File: config.mk
export PLATFORM = asap7
export DESIGN_NAME = audio_recorder
export DESIGN_NICKNAME = d
export VERILOG_FILES = /design/src/rtl/audio_recorder_pkg.sv /design/src/rtl/recorder_fifo.sv /design/src/rtl/audio_recorder.sv
export SDC_FILE = /design/constraint.sdc
export NUM_CORES = 1
export LEC_CHECK = 0
export BUFFER_PORTS_ARGS = -buffer_cell BUFx4_ASAP7_75t_R
export CAP_MARGIN = 25
export CORE_ASPECT_RATIO = 2
export CORE_MARGIN = 1
export CORE_UTILIZATION = 35
export CORNER = BC
export DETAILED_ROUTE_END_ITERATION = 6
export PLACE_DENSITY = 0.56
export SETUP_SLACK_MARGIN = 30.0
export SYNTH_ARGS = -nofsm -noshare
export SYNTH_HDL_FRONTEND = slang
export SYNTH_SLANG_ARGS = --single-unit
File: constraint.sdc
# times in ps, capacitances in fF
create_clock -name i_clk -period 280 [get_ports i_clk]
set_input_delay 14 -clock i_clk [delete_from_list [all_inputs] [get_ports i_clk]]
set_output_delay 14 -clock i_clk [all_outputs]
set_load 0.5 [all_outputs]
File: src/rtl/audio_recorder_pkg.sv
// Shared types and defaults for the audio recorder slice.
// RECORDER_PAUSE_EN adds the PAUSE state to the recorder FSM.
package audio_recorder_pkg;
  localparam int DEF_ADDR_W = 23;
  localparam int DEF_DATA_W = 16;
  localparam int FIFO_DEPTH = 4;

  typedef enum logic [2:0] {
    ST_IDLE,
    ST_REC,
`ifdef RECORDER_PAUSE_EN
    ST_PAUSE,
`endif
    ST_FLUSH,
    ST_DONE,
    ST_HOLD
  } rec_state_e;
endpackage

File: src/rtl/recorder_fifo.sv
// Small synchronous sample FIFO; a push into a full FIFO is accepted only
// when a pop happens in the same cycle.
module recorder_fifo #(
  parameter int W     = 16,
  parameter int DEPTH = 4
) (
  input  logic         i_clk,
  input  logic         i_clr,
  input  logic         i_push,
  input  logic         i_pop,
  input  logic [W-1:0] i_data,
  output logic [W-1:0] o_head,
  output logic         o_full,
  output logic         o_empty
);
  localparam int PW    = $clog2(DEPTH);
  localparam int CNT_W = PW + 1;

  logic [W-1:0]     mem [DEPTH];
  logic [PW-1:0]    wr_ptr;
  logic [PW-1:0]    rd_ptr;
  logic [CNT_W-1:0] count;
  logic             do_push;
  logic             do_pop;

  assign o_empty = (count == '0);
  assign o_full  = (count == CNT_W'(DEPTH));
  assign do_pop  = i_pop && !o_empty;
  assign do_push = i_push && (!o_full || do_pop);
  assign o_head  = mem[rd_ptr];

  always_ff @(posedge i_clk) begin
    if (do_push) mem[wr_ptr] <= i_data;
  end

  always_ff @(posedge i_clk) begin
    if (i_clr) begin
      wr_ptr <= '0;
      rd_ptr <= '0;
      count  <= '0;
    end else begin
      if (do_push) wr_ptr <= wr_ptr + 1'b1;
      if (do_pop)  rd_ptr <= rd_ptr + 1'b1;
      case ({do_push, do_pop})
        2'b10:   count <= count + 1'b1;
        2'b01:   count <= count - 1'b1;
        default: count <= count;
      endcase
    end
  end
endmodule

File: src/rtl/audio_recorder.sv
// Records ADC samples into SRAM between a start and an inclusive end address.
// Optional RECORDER_PAUSE_EN enables the PAUSE state driven by record_pause.
module audio_recorder
  import audio_recorder_pkg::*;
#(
  parameter int ADDR_W = DEF_ADDR_W,
  parameter int DATA_W = DEF_DATA_W
) (
  input  logic                   i_clk,
  input  logic                   i_rst,
  input  logic                   record_start,
  input  logic [1:0][ADDR_W-1:0] record_select,
  input  logic                   record_pause,
  input  logic                   record_stop,
  output logic                   record_done,
  input  logic                   i_smp_valid,
  input  logic [DATA_W-1:0]      i_smp_data,
  output logic                   o_sram_wr_req,
  output logic [ADDR_W-1:0]      o_sram_addr,
  output logic [DATA_W-1:0]      o_sram_wdata,
  input  logic                   i_sram_wr_ack,
  output logic [ADDR_W-1:0]      o_rec_len,
  output logic                   o_overflow,
  output rec_state_e             o_state
);
  // SRAM handshake: o_sram_wr_req is the valid, i_sram_wr_ack the ready. Once
  // raised, req/addr/wdata stay put until the cycle ack is seen; that cycle is
  // the transfer, after which req drops for at least one cycle.
  rec_state_e        state;
  logic [ADDR_W-1:0] end_addr;
  logic [DATA_W-1:0] fifo_head;
  logic              fifo_full;
  logic              fifo_empty;
  logic              fifo_clr;
  logic              active;
  logic              push;
  logic              pop;
  logic              last_ack;

`ifndef RECORDER_PAUSE_EN
  logic unused_pause;
  assign unused_pause = record_pause;
`endif

  always_comb begin
    active = (state == ST_REC) || (state == ST_FLUSH);
`ifdef RECORDER_PAUSE_EN
    if (state == ST_PAUSE) active = 1'b1;
`endif
  end

  // Outside a take the FIFO is held empty, which also discards leftovers.
  assign fifo_clr = i_rst || !active;
  assign push     = (state == ST_REC) && i_smp_valid && !record_stop;
  assign pop      = o_sram_wr_req && i_sram_wr_ack;
  assign last_ack = pop && (o_sram_addr == end_addr);
  assign o_state  = state;

  recorder_fifo #(.W(DATA_W), .DEPTH(FIFO_DEPTH)) u_fifo (
    .i_clk   (i_clk),
    .i_clr   (fifo_clr),
    .i_push  (push),
    .i_pop   (pop),
    .i_data  (i_smp_data),
    .o_head  (fifo_head),
    .o_full  (fifo_full),
    .o_empty (fifo_empty)
  );

  always_ff @(posedge i_clk) begin
    if (i_rst) begin
      state         <= ST_IDLE;
      end_addr      <= '0;
      record_done   <= 1'b0;
      o_sram_wr_req <= 1'b0;
      o_sram_addr   <= '0;
      o_sram_wdata  <= '0;
      o_rec_len     <= '0;
      o_overflow    <= 1'b0;
    end else begin
      record_done <= 1'b0;
      if (push && fifo_full && !pop) o_overflow <= 1'b1;

      if (active) begin
        if (pop) begin
          o_sram_wr_req <= 1'b0;
          o_rec_len     <= o_rec_len + 1'b1;
          if (!last_ack) o_sram_addr <= o_sram_addr + 1'b1;
        end else if (!o_sram_wr_req && !fifo_empty) begin
          o_sram_wr_req <= 1'b1;
          o_sram_wdata  <= fifo_head;
        end
      end

      case (state)
        ST_IDLE: begin
          if (record_start) begin
            end_addr    <= record_select[1];
            o_sram_addr <= record_select[0];
            o_rec_len   <= '0;
            o_overflow  <= 1'b0;
            if (record_select[1] < record_select[0]) begin
              state       <= ST_DONE;
              record_done <= 1'b1;
            end else begin
              state <= ST_REC;
            end
          end
        end
        ST_REC: begin
          if (last_ack) begin
            state       <= ST_DONE;
            record_done <= 1'b1;
          end else if (record_stop) begin
            state <= ST_FLUSH;
          end
`ifdef RECORDER_PAUSE_EN
          else if (record_pause) begin
            state <= ST_PAUSE;
          end
`endif
        end
`ifdef RECORDER_PAUSE_EN
        ST_PAUSE: begin
          if (last_ack) begin
            state       <= ST_DONE;
            record_done <= 1'b1;
          end else if (record_stop) begin
            state <= ST_FLUSH;
          end else if (!record_pause) begin
            state <= ST_REC;
          end
        end
`endif
        ST_FLUSH: begin
          if (last_ack || (fifo_empty && !o_sram_wr_req)) begin
            state       <= ST_DONE;
            record_done <= 1'b1;
          end
        end
        ST_DONE: state <= ST_HOLD;
        ST_HOLD: if (!record_start) state <= ST_IDLE;
        default: state <= ST_IDLE;
      endcase
    end
  end
endmodule

File: asap7_excerpts/config.mk
# Some lines of asap7/config.mk
# A value set with ?= is a default, which the design's own settings replace.
export DONT_USE_CELLS          = *x1p*_ASAP7* *xp*_ASAP7*
export DONT_USE_CELLS          += SDF* ICG*
export MIN_ROUTING_LAYER       ?= M2
export MIN_CLK_ROUTING_LAYER   ?= M4
export MAX_ROUTING_LAYER       ?= M7
File: asap7_excerpts/tech.lef
# Some lines of asap7/lef/asap7_tech_1x_201209.lef
LAYER M1
  TYPE ROUTING ;
  DIRECTION VERTICAL ;
  PITCH 0.036 ;
  WIDTH 0.018 ;
END M1
LAYER M2
  TYPE ROUTING ;
  DIRECTION HORIZONTAL ;
  WIDTH 0.018 ;
  PITCH 0.045 0.036 ;
END M2
LAYER M3
  TYPE ROUTING ;
  DIRECTION VERTICAL ;
  PITCH 0.036 ;
  WIDTH 0.018 ;
END M3
LAYER M4
  TYPE ROUTING ;
  DIRECTION HORIZONTAL ;
  PITCH 0.048 ;
  WIDTH 0.024 ;
END M4
LAYER M5
  TYPE ROUTING ;
  DIRECTION VERTICAL ;
  PITCH 0.048 ;
  WIDTH 0.024 ;
END M5
LAYER M6
  TYPE ROUTING ;
  DIRECTION HORIZONTAL ;
  PITCH 0.064 ;
  WIDTH 0.032 ;
END M6
LAYER M7
  TYPE ROUTING ;
  DIRECTION VERTICAL ;
  PITCH 0.064 ;
  WIDTH 0.032 ;
  TYPE ROUTING ;
  DIRECTION VERTICAL ;
END M7
# Some lines of asap7/lef/asap7sc7p5t_28_R_1x_220121a.lef
SITE asap7sc7p5t
  CLASS CORE ;
  SIZE 0.054 BY 0.270 ;
END asap7sc7p5t
File: asap7_excerpts/setRC.tcl
# Some lines of asap7/setRC.tcl
# Resistance in kohm and capacitance in fF, per um of wire. Final timing uses extracted values instead.
set_layer_rc -layer M2 -resistance 4.62311E-02 -capacitance 1.84542E-01
set_layer_rc -layer M3 -resistance 3.63251E-02 -capacitance 1.53955E-01
set_layer_rc -layer M4 -resistance 2.03083E-02 -capacitance 1.89434E-01
set_layer_rc -layer M5 -resistance 1.93005E-02 -capacitance 1.71593E-01
set_layer_rc -layer M6 -resistance 1.18619E-02 -capacitance 1.76146E-01
set_layer_rc -layer M7 -resistance 1.25311E-02 -capacitance 1.47030E-01
set_wire_rc -signal -resistance 3.23151E-02 -capacitance 1.73323E-01
set_wire_rc -clock -resistance 5.13971E-02 -capacitance 1.44549E-01
File: asap7_excerpts/cells.lib
/* Parts of the Liberty data used for synthesis and timing (excerpt, values as in the source). It
   holds, for a selection of cell families, the type with the most instances after synthesis of the
   first run. Some cells of the worst setup path after synthesis of the first run are included. Some
   of that path's arcs have their delay table, with only the index points near the path's slews and
   loads. Where several tables fit an arc's edges, the slowest sets its delay; tables that set no
   delay on this path are left out. The other tables are samples, cut to their first index points.
   All files have the units and conditions of the first. Everything else is left out. */
/* asap7/lib/NLDM/asap7sc7p5t_INVBUF_RVT_FF_nldm_220122.lib.gz */
library (asap7sc7p5t_INVBUF_RVT_FF_nldm_211120) {
  delay_model : table_lookup;
  capacitive_load_unit (1,ff);
  leakage_power_unit : "1pW";
  time_unit : "1ps";
  voltage_unit : "1V";
  nom_temperature : 0;
  nom_voltage : 0.77;
  operating_conditions (PVT_0P77V_0C) {
    process : 1;
    temperature : 0;
    voltage : 0.77;
  }
  lu_table_template (delay_template_7x7_x1) {
    variable_1 : input_net_transition;
    variable_2 : total_output_net_capacitance;
  }
  cell (BUFx2_ASAP7_75t_R) {
    area : 0.0729;
    leakage_power () {
      value : 86.9786;
    }
    pin (Y) {
      direction : output;
      function : "A";
      max_capacitance : 92.16;
    }
    pin (A) {
      direction : input;
      capacitance : 0.577042;
      rise_capacitance : 0.577042;
      fall_capacitance : 0.576706;
    }
  }
  cell (BUFx3_ASAP7_75t_R) {
    area : 0.08748;
    pin (Y) {
      direction : output;
      function : "A";
      max_capacitance : 92.16;
      timing () {
        related_pin : "A";
        timing_sense : positive_unate;
        timing_type : combinational;
        cell_fall (delay_template_7x7_x1) {
          index_1 ("5, 10, 20, 40");
          index_2 ("2.88, 5.76, 11.52");
          values ( \
            "13.7857, 16.5021, 21.2998", \
            "15.4008, 18.1104, 22.91", \
            "18.4813, 21.196, 26.0084", \
            "23.1935, 26.0286, 30.9357" \
          );
        }
      }
    }
    pin (A) {
      direction : input;
      capacitance : 0.693513;
      rise_capacitance : 0.693366;
      fall_capacitance : 0.693513;
    }
  }
  cell (INVx1_ASAP7_75t_R) {
    area : 0.04374;
    leakage_power () {
      value : 32.6162;
    }
    pin (Y) {
      direction : output;
      function : "!A";
      max_capacitance : 46.08;
    }
    pin (A) {
      direction : input;
      capacitance : 0.683716;
      rise_capacitance : 0.683678;
      fall_capacitance : 0.683716;
    }
  }
}
/* asap7/lib/NLDM/asap7sc7p5t_OA_RVT_FF_nldm_211120.lib.gz */
library (asap7sc7p5t_OA_RVT_FF_nldm_211120) {
  lu_table_template (delay_template_7x7_x1) {
    variable_1 : input_net_transition;
    variable_2 : total_output_net_capacitance;
  }
  cell (OA211x2_ASAP7_75t_R) {
    area : 0.11664;
    leakage_power () {
      value : 109.87;
    }
    pin (Y) {
      direction : output;
      function : "(A1 * B * C) + (A2 * B * C)";
      max_capacitance : 92.16;
      timing () {
        related_pin : "B";
        timing_sense : positive_unate;
        timing_type : combinational;
        when : "(A1 * A2 * C)";
        cell_fall (delay_template_7x7_x1) {
          index_1 ("5, 10");
          index_2 ("1.44, 2.88");
          values ( \
            "25.5709, 28.4498", \
            "27.1545, 30.0301" \
          );
        }
      }
    }
    pin (A1) {
      direction : input;
      capacitance : 0.541166;
      rise_capacitance : 0.536639;
      fall_capacitance : 0.541166;
    }
    pin (A2) {
      direction : input;
      capacitance : 0.570419;
      rise_capacitance : 0.570067;
      fall_capacitance : 0.570419;
    }
    pin (B) {
      direction : input;
      capacitance : 0.437017;
      rise_capacitance : 0.437017;
      fall_capacitance : 0.430291;
    }
    pin (C) {
      direction : input;
      capacitance : 0.447261;
      rise_capacitance : 0.447261;
      fall_capacitance : 0.439142;
    }
  }
}
/* asap7/lib/NLDM/asap7sc7p5t_SIMPLE_RVT_FF_nldm_211120.lib.gz */
library (asap7sc7p5t_SIMPLE_RVT_FF_nldm_250407) {
  lu_table_template (delay_template_7x7) {
    variable_1 : input_net_transition;
    variable_2 : total_output_net_capacitance;
  }
  power_lut_template (power_template_7x7) {
    variable_1 : input_transition_time;
    variable_2 : total_output_net_capacitance;
  }
  cell (NAND2x1_ASAP7_75t_R) {
    area : 0.08748;
    cell_leakage_power : 73.0228;
    leakage_power () {
      value : 73.0228;
    }
    pin (Y) {
      direction : output;
      function : "(!A) + (!B)";
      max_capacitance : 46.08;
      internal_power () {
        related_pin : "B";
        rise_power (power_template_7x7) {
          index_1 ("5, 10");
          index_2 ("0.72, 1.44, 2.88");
          values ( \
            "0.258992, 0.283162, 0.305277", \
            "0.236216, 0.257186, 0.281577" \
          );
        }
      }
    }
    pin (A) {
      direction : input;
      capacitance : 1.07898;
      rise_capacitance : 1.07898;
      fall_capacitance : 1.04531;
    }
    pin (B) {
      direction : input;
      capacitance : 1.08055;
      rise_capacitance : 1.07894;
      fall_capacitance : 1.08055;
    }
  }
  cell (OR5x1_ASAP7_75t_R) {
    area : 0.11664;
    pin (Y) {
      direction : output;
      function : "(A) + (B) + (C) + (D) + (E)";
      max_capacitance : 46.08;
      timing () {
        related_pin : "E";
        timing_sense : positive_unate;
        timing_type : combinational;
        cell_fall (delay_template_7x7) {
          index_1 ("10, 20, 40");
          index_2 ("0.72, 1.44, 2.88");
          values ( \
            "32.3439, 35.5111, 40.6736", \
            "33.7983, 36.968, 42.1233", \
            "36.176, 39.3605, 44.5211" \
          );
        }
      }
    }
    pin (A) {
      direction : input;
      capacitance : 0.56734;
      rise_capacitance : 0.56734;
      fall_capacitance : 0.565436;
    }
    pin (B) {
      direction : input;
      capacitance : 0.522478;
      rise_capacitance : 0.511084;
      fall_capacitance : 0.522478;
    }
    pin (C) {
      direction : input;
      capacitance : 0.520474;
      rise_capacitance : 0.508527;
      fall_capacitance : 0.520474;
    }
    pin (D) {
      direction : input;
      capacitance : 0.52088;
      rise_capacitance : 0.508005;
      fall_capacitance : 0.52088;
    }
    pin (E) {
      direction : input;
      capacitance : 0.561649;
      rise_capacitance : 0.547954;
      fall_capacitance : 0.561649;
    }
  }
}
/* asap7/lib/NLDM/asap7sc7p5t_SEQ_RVT_FF_nldm_220123.lib */
library (asap7sc7p5t_SEQ_RVT_FF_nldm_220123) {
  lu_table_template (delay_template_7x7) {
    variable_1 : input_net_transition;
    variable_2 : total_output_net_capacitance;
  }
  power_lut_template (passive_power_template_7x1) {
    variable_1 : input_transition_time;
  }
  cell (DFFHQNx1_ASAP7_75t_R) {
    area : 0.2916;
    leakage_power () {
      value : 150.698;
    }
    pin (QN) {
      direction : output;
      function : "IQN";
      max_capacitance : 46.08;
      timing () {
        related_pin : "CLK";
        timing_sense : non_unate;
        timing_type : rising_edge;
        cell_fall (delay_template_7x7) {
          index_1 ("5, 10, 20");
          index_2 ("2.88, 5.76");
          values ( \
            "41.5655, 50.4255", \
            "43.095, 51.954", \
            "45.8049, 54.6668" \
          );
        }
      }
    }
    pin (CLK) {
      direction : input;
      capacitance : 0.52201;
      rise_capacitance : 0.517449;
      fall_capacitance : 0.52201;
      internal_power () {
        when : "(!D * !QN)";
        fall_power (passive_power_template_7x1) {
          index_1 ("5, 10, 20");
          values ( \
            "0.729938, 0.724046, 0.718802" \
          );
        }
      }
    }
    pin (D) {
      direction : input;
      capacitance : 0.62135;
      rise_capacitance : 0.62135;
      fall_capacitance : 0.619256;
    }
    ff (IQN,IQNN) {
      clocked_on : "CLK";
      next_state : "!D";
    }
  }
}
The excerpt's cells in the synthesized netlist of the first run
{"cell_type": "DFFHQNx1", "count": 162, "area_um2": 47.239}
{"cell_type": "NAND2x1", "count": 147, "area_um2": 12.860}
{"cell_type": "INVx1", "count": 145, "area_um2": 6.342}
{"cell_type": "OA211x2", "count": 65, "area_um2": 7.582}
{"cell_type": "BUFx2", "count": 53, "area_um2": 3.864}
{"cell_type": "OR5x1", "count": 9, "area_um2": 1.050}
{"cell_type": "BUFx3", "count": 1, "area_um2": 0.087}
{"cell_type": "types not in the excerpt (30)", "count": 407, "area_um2": 43.667}
{"cell_type": "total", "count": 989, "area_um2": 122.691}

Slew, load and delay along the worst setup path after synthesis of the first run
Ideal clock, no wire load.
{"block": "synth_path_start", "kind": "reg-to-reg", "launch_clock_arrival_ps": 0.0}
{"cell_type": "DFFHQNx1", "arc": "CLK -> QN", "edges": "rise -> fall", "input_slew_ps": 0.0, "load_fF": 3.55, "cell_delay_ps": 42.1, "out_arrival_ps": 42.1}
{"cell_type": "OR5x1", "arc": "E -> Y", "edges": "fall -> fall", "input_slew_ps": 27.9, "load_fF": 2.44, "cell_delay_ps": 41.5, "out_arrival_ps": 83.6}
{"cell_type": "OR3x1", "arc": "C -> Y", "edges": "fall -> fall", "input_slew_ps": 20.5, "load_fF": 2.96, "cell_delay_ps": 29.4, "out_arrival_ps": 113.0}
{"cell_type": "OR4x1", "arc": "D -> Y", "edges": "fall -> fall", "input_slew_ps": 19.7, "load_fF": 1.82, "cell_delay_ps": 31.9, "out_arrival_ps": 144.9}
{"cell_type": "OR5x1", "arc": "E -> Y", "edges": "fall -> fall", "input_slew_ps": 15.9, "load_fF": 0.69, "cell_delay_ps": 33.1, "out_arrival_ps": 178.0}
{"cell_type": "BUFx3", "arc": "A -> Y", "edges": "fall -> fall", "input_slew_ps": 11.4, "load_fF": 5.71, "cell_delay_ps": 18.5, "out_arrival_ps": 196.4}
{"cell_type": "OR5x1", "arc": "D -> Y", "edges": "fall -> fall", "input_slew_ps": 12.7, "load_fF": 2.38, "cell_delay_ps": 38.9, "out_arrival_ps": 235.4}
{"cell_type": "OR4x1", "arc": "D -> Y", "edges": "fall -> fall", "input_slew_ps": 20.3, "load_fF": 0.43, "cell_delay_ps": 26.6, "out_arrival_ps": 262.0}
{"cell_type": "OA211x2", "arc": "B -> Y", "edges": "fall -> fall", "input_slew_ps": 8.4, "load_fF": 0.62, "cell_delay_ps": 25.0, "out_arrival_ps": 287.0}
{"block": "synth_capture", "arrival_ps": 287.0, "required_ps": 269.9, "slack_ps": -17.1}

==> results.ini, run 1 <==
[status]
status = finished, final reports clean

[clock_tree]
cts.clk_slew.worst_paths_ps = 11
cts_tree = done
ctsLongestPathBuffers = 2
clk_latency_ps = 61
cts.htree.levels = 4
root_buffer = BUFx8
cts_buffers = 17
cts.sinks = 162

[critical_path]
slowest_delay_ps = 39
cpMostUsedCell = OR5x1
end_kind = flop
crit_type = flop to flop
crit_chain = OR5x1, OR3x1, OR4x1, OR5x1, OR5x1, OR4x1, OA211x2
critical_path_required_ps = 335
crit_fanout = 3
slowest_stage = DFFHQNx1
critical_path_arrival_ps = 313
start_kind = flop

[floorplanning]
die_h_um = 28.48
die_w_um = 15.24
start_util_pct = 35.55
num_rows = 97
io_pins = 137
coreArea_um2 = 345.1
dieArea_um2 = 434.0

[yosys]
synth_top_area_cell = DFFHQNx1
synthesis.area_um2 = 122.7
synth-async-reset-ratio_pct = 0
synth_common_cells = DFFHQNx1 (162), NAND2x1 (147), INVx1 (145)
synth_compound_area_share_pct = 19.38
yosysSeqAreaShare_pct = 38.50
yosysWarnings = 1
ys_seq_elements = 162
synth_comb_area_leader = simple AND/OR/NAND/NOR gates
synthSimpleGateAreaFrac_pct = 27.40
syn_avg_cell_area_um2 = 0.1241
synth_nets = 1058
synth_adder_area_share_pct = 0.3209
netlist_top_cells_area = DFFHQNx1 (39%), NAND2x1 (10%), OA211x2 (6.2%)
ys.flop_type = DFFHQNx1
synth_xor_area_share_pct = 5.882
synth_most_common_cell = DFFHQNx1
synth_cell_types = 37
syn_inst = 989
synth_top_area_share_pct = 38.50

[layout]
layout.nets = 1357
n_fill_cell = 1848
regArea_um2 = 47.27
design_area_um2 = 162.2
area_growth_pct = 32.22
multiInputGateArea_um2 = 65.41
utilization_pct = 47.01
diodes = 0
drive_above_1_share_pct = 45.80

[timing]
report.final.slew_viol_count = 0
setup_violations = 0
max_freq_ghz = 3.878
slew_headroom_pct = 69.90
period_minus_slack_ps = 257.8
fin_skew_ps = 6.199
timing.final.crit_share_pct = 92.09
rsz0062_at_grt = yes
tightestPinTransition_ps = 96.33
hold_viol = 0

[global_routing]
track_usage_pct = 8.628
grtUsagem4_pct = 2.218
grt_overflow = 0
grt.busiest_layer = M3
grt_pass1_vias = 9169
grt_pass1_wl_um = 4701
grt_max_degree = 45
grt.m3_usage_pct = 19.54
m2_usage_pct = 17.03

[power]
power_density_nw_per_um2 = 18470
p_leak_nw = 111.0
peakVddDrop_uv = 6614
power_mw = 2.996

[detailed_routing]
vias = 9632
post-route-drc-count = 0
ant_nets = 0
routed_wl_um = 3039
avgRoutedWirePerCell_um = 2.035
drt-initial-drc-count = 197
vias_per_cell = 6.451
firstDrtPassIters = 4

[min_path]
hold_class = input port to flop

[placement]
post_dp_cell_area_um2 = 141.7
dp.final_hpwl_um = 2219
gp_congestion = 0.5779
portBuffers = 135

[run]
cap_violations = 0

-- cell families after synthesis --
kind of cell | after synthesis
AO/OA/AOI/OAI | 209
XOR/XNOR | 45
adder cells (fa/ha/maj) | 3
buffers and inverters | 200
flip-flops | 162
AND/OR/NAND/NOR | 370
-- worst paths after layout --
check | start | to | slack [ps] | depth (start not counted)
worst max-delay path | o_sram_addr[4] | o_sram_addr[22] | 22 | 7
worst max register to register | o_sram_addr[4] | o_sram_addr[22] | 22 | 7
worst min register to register | o_overflow | o_overflow | 41 | 1
worst min-delay path | i_smp_data[6] | u_fifo.mem[0][6] | 2 | 4
-- cell type report --
cell class	count	area share, %
clock buffer	27	4.800
multi-input combinational	628	40.32
inverter	145	3.919
timing repair buffer	334	18.17
tap	194	3.487
sequential	162	29.14
clock inverter	3	0.1618
-- repair_timing --
| item | CTS | global route |
|---|---|---|
| gates cloned | 0 | 1 |
| pin swaps | 8 | 5 |
| gates resized for setup | 3 | 2 |
| setup buffers | 4 | 6 |
| endpoints found under the hold margin | 113 | 3 |
| endpoints found under the setup margin | 21 | 45 |
| hold buffers | 152 | 1 |
-- through the flow --
step	hold slack, ps	setup slack, ps	instances	TNS [ps]
floorplan	16.63	-12.13	989	-12.98
global placement	34.96	15.00	1299	0
detailed placement	35.26	15.08	1299	0
CTS	0.002116	21.11	1485	0
global route	0.3191	18.95	1493	0
finish	2.145	22.15	1493	0
-- layer usage --
layer  routed length (um)  vias up
M1                      -     3938
M2                   1090     5256
M3                   1644      368
M4                    208       70
M5                     96        0
M6                      0        0
M7                      0        -
-- where the power goes --
part           internal, mW  leakage, nW  switching [mW]
sequential             1.04         24.6          0.0826
combinational         0.411         78.5           0.269
clock                 0.799         7.97           0.394
total                  2.25          111           0.746
-- registers in the layout, summed over array words and instances (netlist names) --
name,flops
o_sram_wdata,16
o_overflow,1
u_fifo.mem,64
u_fifo.rd_ptr,2
u_fifo.count,3
o_sram_addr,23
u_fifo.wr_ptr,2
end_addr,23
record_done,1
o_rec_len,23
o_state,3
o_sram_wr_req,1
-- critical path, delay by kind of cell, from the launching register on --
kind / cells / cell delay [ps]
flip-flops: 1 / 39
AO/OA/AOI/OAI: 1 / 26
AND/OR/NAND/NOR: 6 / 187
-- placed cells by master, fill, tap and decap left out, types with 21 or more instances in the layout --
cell        n
AND2x2     28
AND3x1     49
AO21x1     32
BUFx2     155
BUFx3      37
BUFx4     135
DFFHQNx1  160
INVx1     144
NAND2x1   147
NOR2x1     28
OA211x2    65
OA21x2     59
OR3x1      49
OR4x1      21
XNOR2x2    44
No activity file was read; power rests on OpenSTA's default activity.
==> inputs of run 2 (changes only) <==
--- a/config.mk
+++ b/config.mk
@@ -16,4 +16,6 @@
 export SETUP_SLACK_MARGIN = 30.0
 export SYNTH_ARGS = -nofsm -noshare
 export SYNTH_HDL_FRONTEND = slang
+export SYNTH_HIERARCHICAL = 1
+export SYNTH_MINIMUM_KEEP_SIZE = 0
 export SYNTH_SLANG_ARGS = --single-unit
==> results.ini, run 2 <==
[critical_path]
end_kind = flop
rrSetupSlack_ps = 32  ; +10 ps
crit_type = flop to flop
slowest_stage = DFFHQNx2
rr_startpoint = o_sram_addr[4]
crit_chain = OR5x1, OR2x2, OR5x1, AO21x2, OR5x1, NAND3x1
slowest_delay_ps = 50  ; +12 ps
start_kind = flop
cpMostUsedCell = OR5x1
critical_path_required_ps = 329  ; -7 ps
crit_fanout = 7  ; +4
ff2ff_path_depth = 6  ; -1
critical_path_arrival_ps = 296  ; -17 ps
timing.rr.end = o_sram_addr[15]

[placement]
dp_cells = 1336  ; +2.8%
dp.final_hpwl_um = 2079  ; -6.3%
gp_congestion = 0.5298  ; -8.3%
portBuffers = 135  ; unchanged

[yosys]
synth_top_area_share_pct = 37.07  ; -1.4 points
syn_inst = 1043  ; +5.5%
synth_top_area_cell = DFFHQNx1
yosysSeqAreaShare_pct = 37.07  ; -1.4 points
synth_nets = 1112  ; +5.1%
synth_most_common_cell = DFFHQNx1
netlist_top_cells_area = DFFHQNx1 (37%), AO21x1 (6.3%), OA211x2 (6.2%)
synth-async-reset-ratio_pct = 0  ; unchanged
synth_cell_types = 44  ; +19%
synthesis.area_um2 = 129.0  ; +5.2%
syn_avg_cell_area_um2 = 0.1237  ; -0.29%
ys.flop_type = DFFHQNx1
synth_common_cells = DFFHQNx1 (164), INVx1 (158), AO21x1 (93)
yosysWarnings = 33  ; +32
ys_seq_elements = 164  ; +1.2%

[global_routing]
grt.busiest_layer = M2
grtUsagem4_pct = 2.387  ; +0.17 points
track_usage_pct = 8.225  ; -0.40 points
grt_max_degree = 68  ; +51%
grt_pass1_wl_um = 4842  ; +3.0%
m2_usage_pct = 20.58  ; +3.6 points
grt_overflow = 0  ; unchanged
grt.m3_usage_pct = 15.54  ; -4.0 points
grt_pass1_vias = 9616  ; +4.9%

[power]
p_leak_nw = 110.9  ; about the same
power_switching_share_pct = 28.00  ; +3.1 points
clkPwrFrac_pct = 36.8  ; -3.1 points
seq_power_share_pct = 38.0  ; +0.5 points
peakVddDrop_uv = 6431  ; -2.8%
switching_power_mw = 0.8425  ; +13%
power.internal_mw = 2.166  ; -3.7%
combPwrFrac_pct = 25.2  ; +2.5 points
power_density_nw_per_um2 = 18130  ; -1.8%

[layout]
n_fill_cell = 1839  ; -0.49%
drive_above_1_share_pct = 43.58  ; -2.2 points
regMostFlops = u_fifo/mem
final_cell_mix = BUFx2 (162), DFFHQNx1 (160), INVx1 (158)
regArea_um2 = 47.88  ; +1.3%
diodes = 0  ; unchanged
utilization_pct = 45.52  ; -1.5 points
multiInputGateArea_um2 = 68.29  ; +4.4%
area_growth_pct = 28.61
layout.nets = 1387  ; +2.2%
mostFrequentLayoutCell = BUFx2
largest_reg_flops = 64  ; unchanged
layout.cells.non_filler = 1531  ; +2.5%

[min_path]
hold_path_end = u_fifo/mem[3][14]
holdPathStages = 4  ; unchanged
hold_start = i_smp_data[14]
hold_class = input port to flop

[timing]
setup_tns_ps = 0  ; unchanged
timing.final.crit_share_pct = 88.42  ; -3.7 points
period_minus_slack_ps = 247.6  ; -10.27 ps
tightestPinTransition_ps = 122.4  ; +26.10 ps
setup_violations = 0  ; unchanged
fin_skew_ps = 6.082  ; -0.1168 ps
slew_headroom_pct = 61.74  ; -8.2 points
rsz0062_at_grt = yes
hold_viol = 0  ; unchanged
report.final.slew_viol_count = 0  ; unchanged
max_freq_ghz = 4.039  ; +4.1%

[run]
cap_violations = 0  ; unchanged

[detailed_routing]
firstDrtPassIters = 3  ; -1
drt-initial-drc-count = 273  ; +39%
ant_nets = 0  ; unchanged
vias = 10260  ; +6.6%
post-route-drc-count = 0  ; unchanged
m4WireLength_um = 274  ; +32%
routed_wl_um = 3071  ; +1.1%
avgRoutedWirePerCell_um = 2.006  ; -1.5%
vias_per_cell = 6.703  ; +3.9%
wl_m2_um = 1313  ; +20%
wl_m3_um = 1423  ; -13%

[clock_tree]
cts.htree.levels = 4  ; unchanged
clk_latency_ps = 62  ; about the same
ctsLongestPathBuffers = 2  ; unchanged
root_buffer = BUFx8
cts_tree = done
cts.clk_slew.worst_paths_ps = 11  ; about the same
cts_buffers = 17  ; unchanged
cts.sinks = 164  ; +1.2%

[floorplanning]
num_rows = 100  ; +3.1%
die_w_um = 15.58  ; +2.2%
die_h_um = 29.15  ; +2.4%
start_util_pct = 35.40  ; -0.16 points
io_pins = 137  ; unchanged
dieArea_um2 = 454.1  ; +4.6%
coreArea_um2 = 364.5  ; +5.6%

[status]
status = finished, final reports clean

-- run 2: changes by cell type after synthesis, moves of 7 or more --
cell     previous run  this run
OR3x1              49        39
INVx1             145       158
BUFx3               1        13
AOI21x1             5        25
OA21x2             59        26
NAND2x1           147        70
OAI21x1            10        17
OR4x1              21        34
AND4x1             13        27
AO21x1             32        93
-- run 2: area by class of cell --
cell class,count,share of cell area (%)
multi-input combinational,647,41.16
sequential,164,28.86
timing repair buffer,326,17.13
inverter,162,4.305
clock buffer,20,3.673
tap,200,3.515
clock inverter,12,1.371
-- run 2: worst max path at each step --
stage	startpoint	end	slack, ps	depth (start not counted)
after floorplan	o_state[0]	o_rec_len[21]	32	9
after global placement	o_sram_addr[1]	o_sram_addr[15]	28	6
after detailed placement	o_sram_addr[1]	o_sram_addr[15]	27	6
after CTS	o_sram_addr[4]	o_sram_addr[15]	30	6
after global routing	o_sram_addr[4]	o_sram_addr[15]	28	6
final	o_sram_addr[4]	o_sram_addr[15]	32	6
-- run 2: stage by stage --
| stage | total power, mW | instance area (um^2) | hold WS [ps] | worst slack, ps |
|---|---|---|---|---|
| floorplan | 1.717 | 129.0 | 16.63 | 31.97 |
| finish | 3.009 | 165.9 | 2.776 | 32.42 |
| CTS | 3.016 | 165.7 | 0.1027 | 29.94 |
| global route | 3.085 | 165.9 | 0.1426 | 27.56 |
| detailed placement | 1.868 | 145.6 | 36.27 | 26.79 |
| global placement | 1.865 | 145.6 | 36.06 | 27.89 |
-- run 2: power groups by stage --
| stage | combinational, mW | sequential, mW | clock (mW) |
|---|---|---|---|
| CTS | 0.757 | 1.14 | 1.12 |
| finish | 0.758 | 1.14 | 1.11 |
| detailed placement | 0.698 | 1.17 | 0 |
| floorplan | 0.557 | 1.16 | 0 |
| global route | 0.793 | 1.15 | 1.14 |
| global placement | 0.695 | 1.17 | 0 |
-- run 2: what timing repair did --
action / 4_1_cts / 5_1_grt
pin swaps: 0 / 2
hold buffers: 161 / 1
endpoints found under the hold margin: 113 / 1
setup endpoints to repair: 2 / 18
resized for setup: 4 / 2
setup buffers: 0 / 1
-- run 2: cell families (layout without fill, tap and decap cells) --
kind of cell	after synthesis	in the layout	share of synthesized area, %
flops	164	164	37.07
simple gates	323	323	23.21
compound gates	270	270	23.01
xor+xnor	49	49	6.125
buf+inv	232	520	10.08
fa+ha+maj	5	5	0.5085
-- run 2: metal layers --
metal,part of all wire (%),vias up
M1,-,4118
M2,43,5531
M3,46,564
M4,8.9,50
M5,2.0,0
M6,0,0
M7,0,-
-- run 2: worst max-delay path: cells and delay by family, from the launching register on --
family,cells,cell delay [ps]
and+or+nand+nor,5,153
DFF,1,50
AOI/OAI and AO/OA,1,29
==> inputs of run 3 (changes only) <==
--- a/config.mk
+++ b/config.mk
@@ -9,10 +9,10 @@
 export CAP_MARGIN = 25
 export CORE_ASPECT_RATIO = 2
 export CORE_MARGIN = 1
-export CORE_UTILIZATION = 35
+export CORE_UTILIZATION = 36
 export CORNER = BC
 export DETAILED_ROUTE_END_ITERATION = 6
-export PLACE_DENSITY = 0.56
+export PLACE_DENSITY = 0.57
 export SETUP_SLACK_MARGIN = 30.0
 export SYNTH_ARGS = -nofsm -noshare
 export SYNTH_HDL_FRONTEND = slang
==> results.ini, run 3 (synthesized netlist as in run 2, its figures left out) <==
[clock_tree]
clk_latency_ps = 61  ; about the same
cts.clk_slew.worst_paths_ps = 12  ; about the same
cts_tree = done
cts.sinks = 164  ; unchanged
ctsLongestPathBuffers = 2  ; unchanged
cts_buffers = 17  ; unchanged
root_buffer = BUFx8
cts.htree.levels = 4  ; unchanged

[run]
cap_violations = 0  ; unchanged

[timing]
period_minus_slack_ps = 245.2  ; -2.393 ps
max_freq_ghz = 4.079  ; +0.98%
tightestPinTransition_ps = 87.81  ; -34.62 ps
timing.final.crit_share_pct = 87.57  ; -0.85 points
slew_headroom_pct = 72.56  ; +11 points
rsz0062_at_grt = no
setup_violations = 0  ; unchanged
hold_viol = 0  ; unchanged
report.final.slew_viol_count = 0  ; unchanged
layout_setup_ws_ps = 34.82  ; +2.393 ps
setup_tns_ps = 0  ; unchanged
fin_skew_ps = 5.583  ; -0.4996 ps

[floorplanning]
die_w_um = 15.39  ; -1.2%
coreArea_um2 = 352.9  ; -3.2%
num_rows = 98  ; -2.0%
start_util_pct = 36.56  ; +1.2 points
dieArea_um2 = 442.7  ; -2.5%
io_pins = 137  ; unchanged
die_h_um = 28.77  ; -1.3%

[global_routing]
track_usage_pct = 9.343  ; +1.1 points
grt_overflow = 0  ; unchanged
grt_max_degree = 68  ; unchanged
grt_pass1_vias = 9763  ; +1.5%
grt_pass1_wl_um = 5151  ; +6.4%

[critical_path]
crit_chain = OR5x1, OR2x2, OR5x1, AO21x2, OR5x1, NAND3x1
crit_buf_inv = 0  ; unchanged
crit_end = o_sram_addr[15]
cpMostUsedCell = OR5x1
rrSetupSlack_ps = 35  ; +2 ps
critical_path_required_ps = 326  ; -2 ps
crit_type = flop to flop
slowest_stage = DFFHQNx2
timing.rr.end = o_sram_addr[15]
crit_family = simple AND/OR/NAND/NOR gates
rr_startpoint = o_sram_addr[3]
ff2ff_path_depth = 6  ; unchanged
start_kind = flop
crit_fanout = 7  ; unchanged
end_kind = flop
critPathLaunch = o_sram_addr[3]
cp_num_cells = 6  ; unchanged
slowest_delay_ps = 47  ; -3 ps
critical_path_arrival_ps = 291  ; -5 ps

[power]
p_leak_nw = 113.4  ; +2.2%
power_density_nw_per_um2 = 18360  ; +1.2%
peakVddDrop_uv = 6678  ; +3.8%

[detailed_routing]
firstDrtPassIters = 4  ; +1
routed_wl_um = 3371  ; +9.8%
post-route-drc-count = 0  ; unchanged
drt-initial-drc-count = 219  ; -20%
vias_per_cell = 6.783  ; +1.2%
ant_nets = 0  ; unchanged
vias = 10370  ; +0.99%
avgRoutedWirePerCell_um = 2.206  ; +10%

[min_path]
hold_start = record_select[24]
holdPathStages = 4  ; unchanged
hold_class = input port to flop

[layout]
diodes = 0  ; unchanged
layout.nets = 1391  ; +0.29%
n_fill_cell = 1820  ; -1.0%
final_cell_mix = INVx1 (157), DFFHQNx1 (155), BUFx2 (149)
largest_reg_flops = 64  ; unchanged
mostFrequentLayoutCell = INVx1
drive_above_1_share_pct = 43.99  ; +0.42 points
regMostFlops = u_fifo/mem
area_growth_pct = 28.38

[placement]
portBuffers = 135  ; unchanged
dp.final_hpwl_um = 2411  ; +16%
gp_congestion = 0.5599  ; +5.7%
pre_cts_slack_ps = 23.08  ; -3.702 ps

[status]
status = finished, final reports clean

run 3: cell count changes in the layout (fill, tap and decap cells not counted), moves of 2 or more:
cell | previous run | this run
DFFHQNx1 | 160 | 155
INVx5 | 4 | 1
INVx3 | 2 | 4
BUFx2 | 162 | 149
DFFHQNx2 | 4 | 9
CKINVDCx5p33 | 4 | 0
BUFx3 | 24 | 42
BUFx24 | 1 | 3
run 3: area by class of cell:
type                       instances  area, um^2  area share [%]
inverter                         162       7.159           4.322
sequential                       164       47.95           28.95
multi-input combinational        647       68.28           41.22
clock buffer                      24       7.115           4.296
clock inverter                     5      0.3937          0.2377
timing repair buffer             330       29.01           17.52
tap                              196       5.715           3.451
run 3: worst min path at each step:
| stage | slack (ps) | endpoint |
|---|---|---|
| finish | 3 | end_addr[1] |
| CTS | 0.08 | u_fifo/mem[3][4] |
| global placement | 36 | o_sram_addr[5] |
| global route | 0.3 | end_addr[1] |
| detailed placement | 36 | o_sram_addr[5] |
| floorplan | 17 | o_sram_addr[5] |
run 3: report_power, final:
| group | total, mW | internal (mW) | leakage (nW) | switching [mW] |
|---|---|---|---|---|
| sequential | 1.14 | 1.07 | 26.5 | 0.0698 |
| clock | 1.13 | 0.738 | 7.42 | 0.390 |
| combinational | 0.772 | 0.440 | 79.5 | 0.332 |
| total | 3.04 | 2.25 | 113 | 0.792 |
run 3: what timing repair did:
item                                   CTS  global route
setup buffers                            7             3
setup endpoints to repair                4            28
pin swaps                                1             1
resized for setup                        6             6
endpoints found under the hold margin  113             0
hold buffers                           147             0
run 3: worst min-delay path: stages:
cell and delay (ps):
BUFx2 10, BUFx4 17, BUFx2 13, OA211x2 21
run 3: routing by layer:
metal	routed length [um]	track usage (%)	vias up
M1	-	-	4122
M2	1157	18.32	5671
M3	1900	21.93	508
M4	237	2.052	64
M5	75	2.441	0
M6	0	0	0
M7	0	0	-
run 3: through the flow:
step / hold slack, ps / area (um^2) / util [%] / total power, mW / instances
3_5_place_dp: 35.69 / 146.3 / 41.46 / 1.884 / 1342
5_1_grt: 0.3069 / 165.6 / 46.93 / 3.117 / 1528
6_report: 2.898 / 165.6 / 46.93 / 3.040 / 1528
3_3_place_gp: 35.67 / 146.3 / 41.46 / 1.882 / 1342
4_1_cts: 0.08425 / 165.3 / 46.83 / 3.056 / 1525
2_1_floorplan: 16.63 / 129.0 / - / 1.717 / 1043
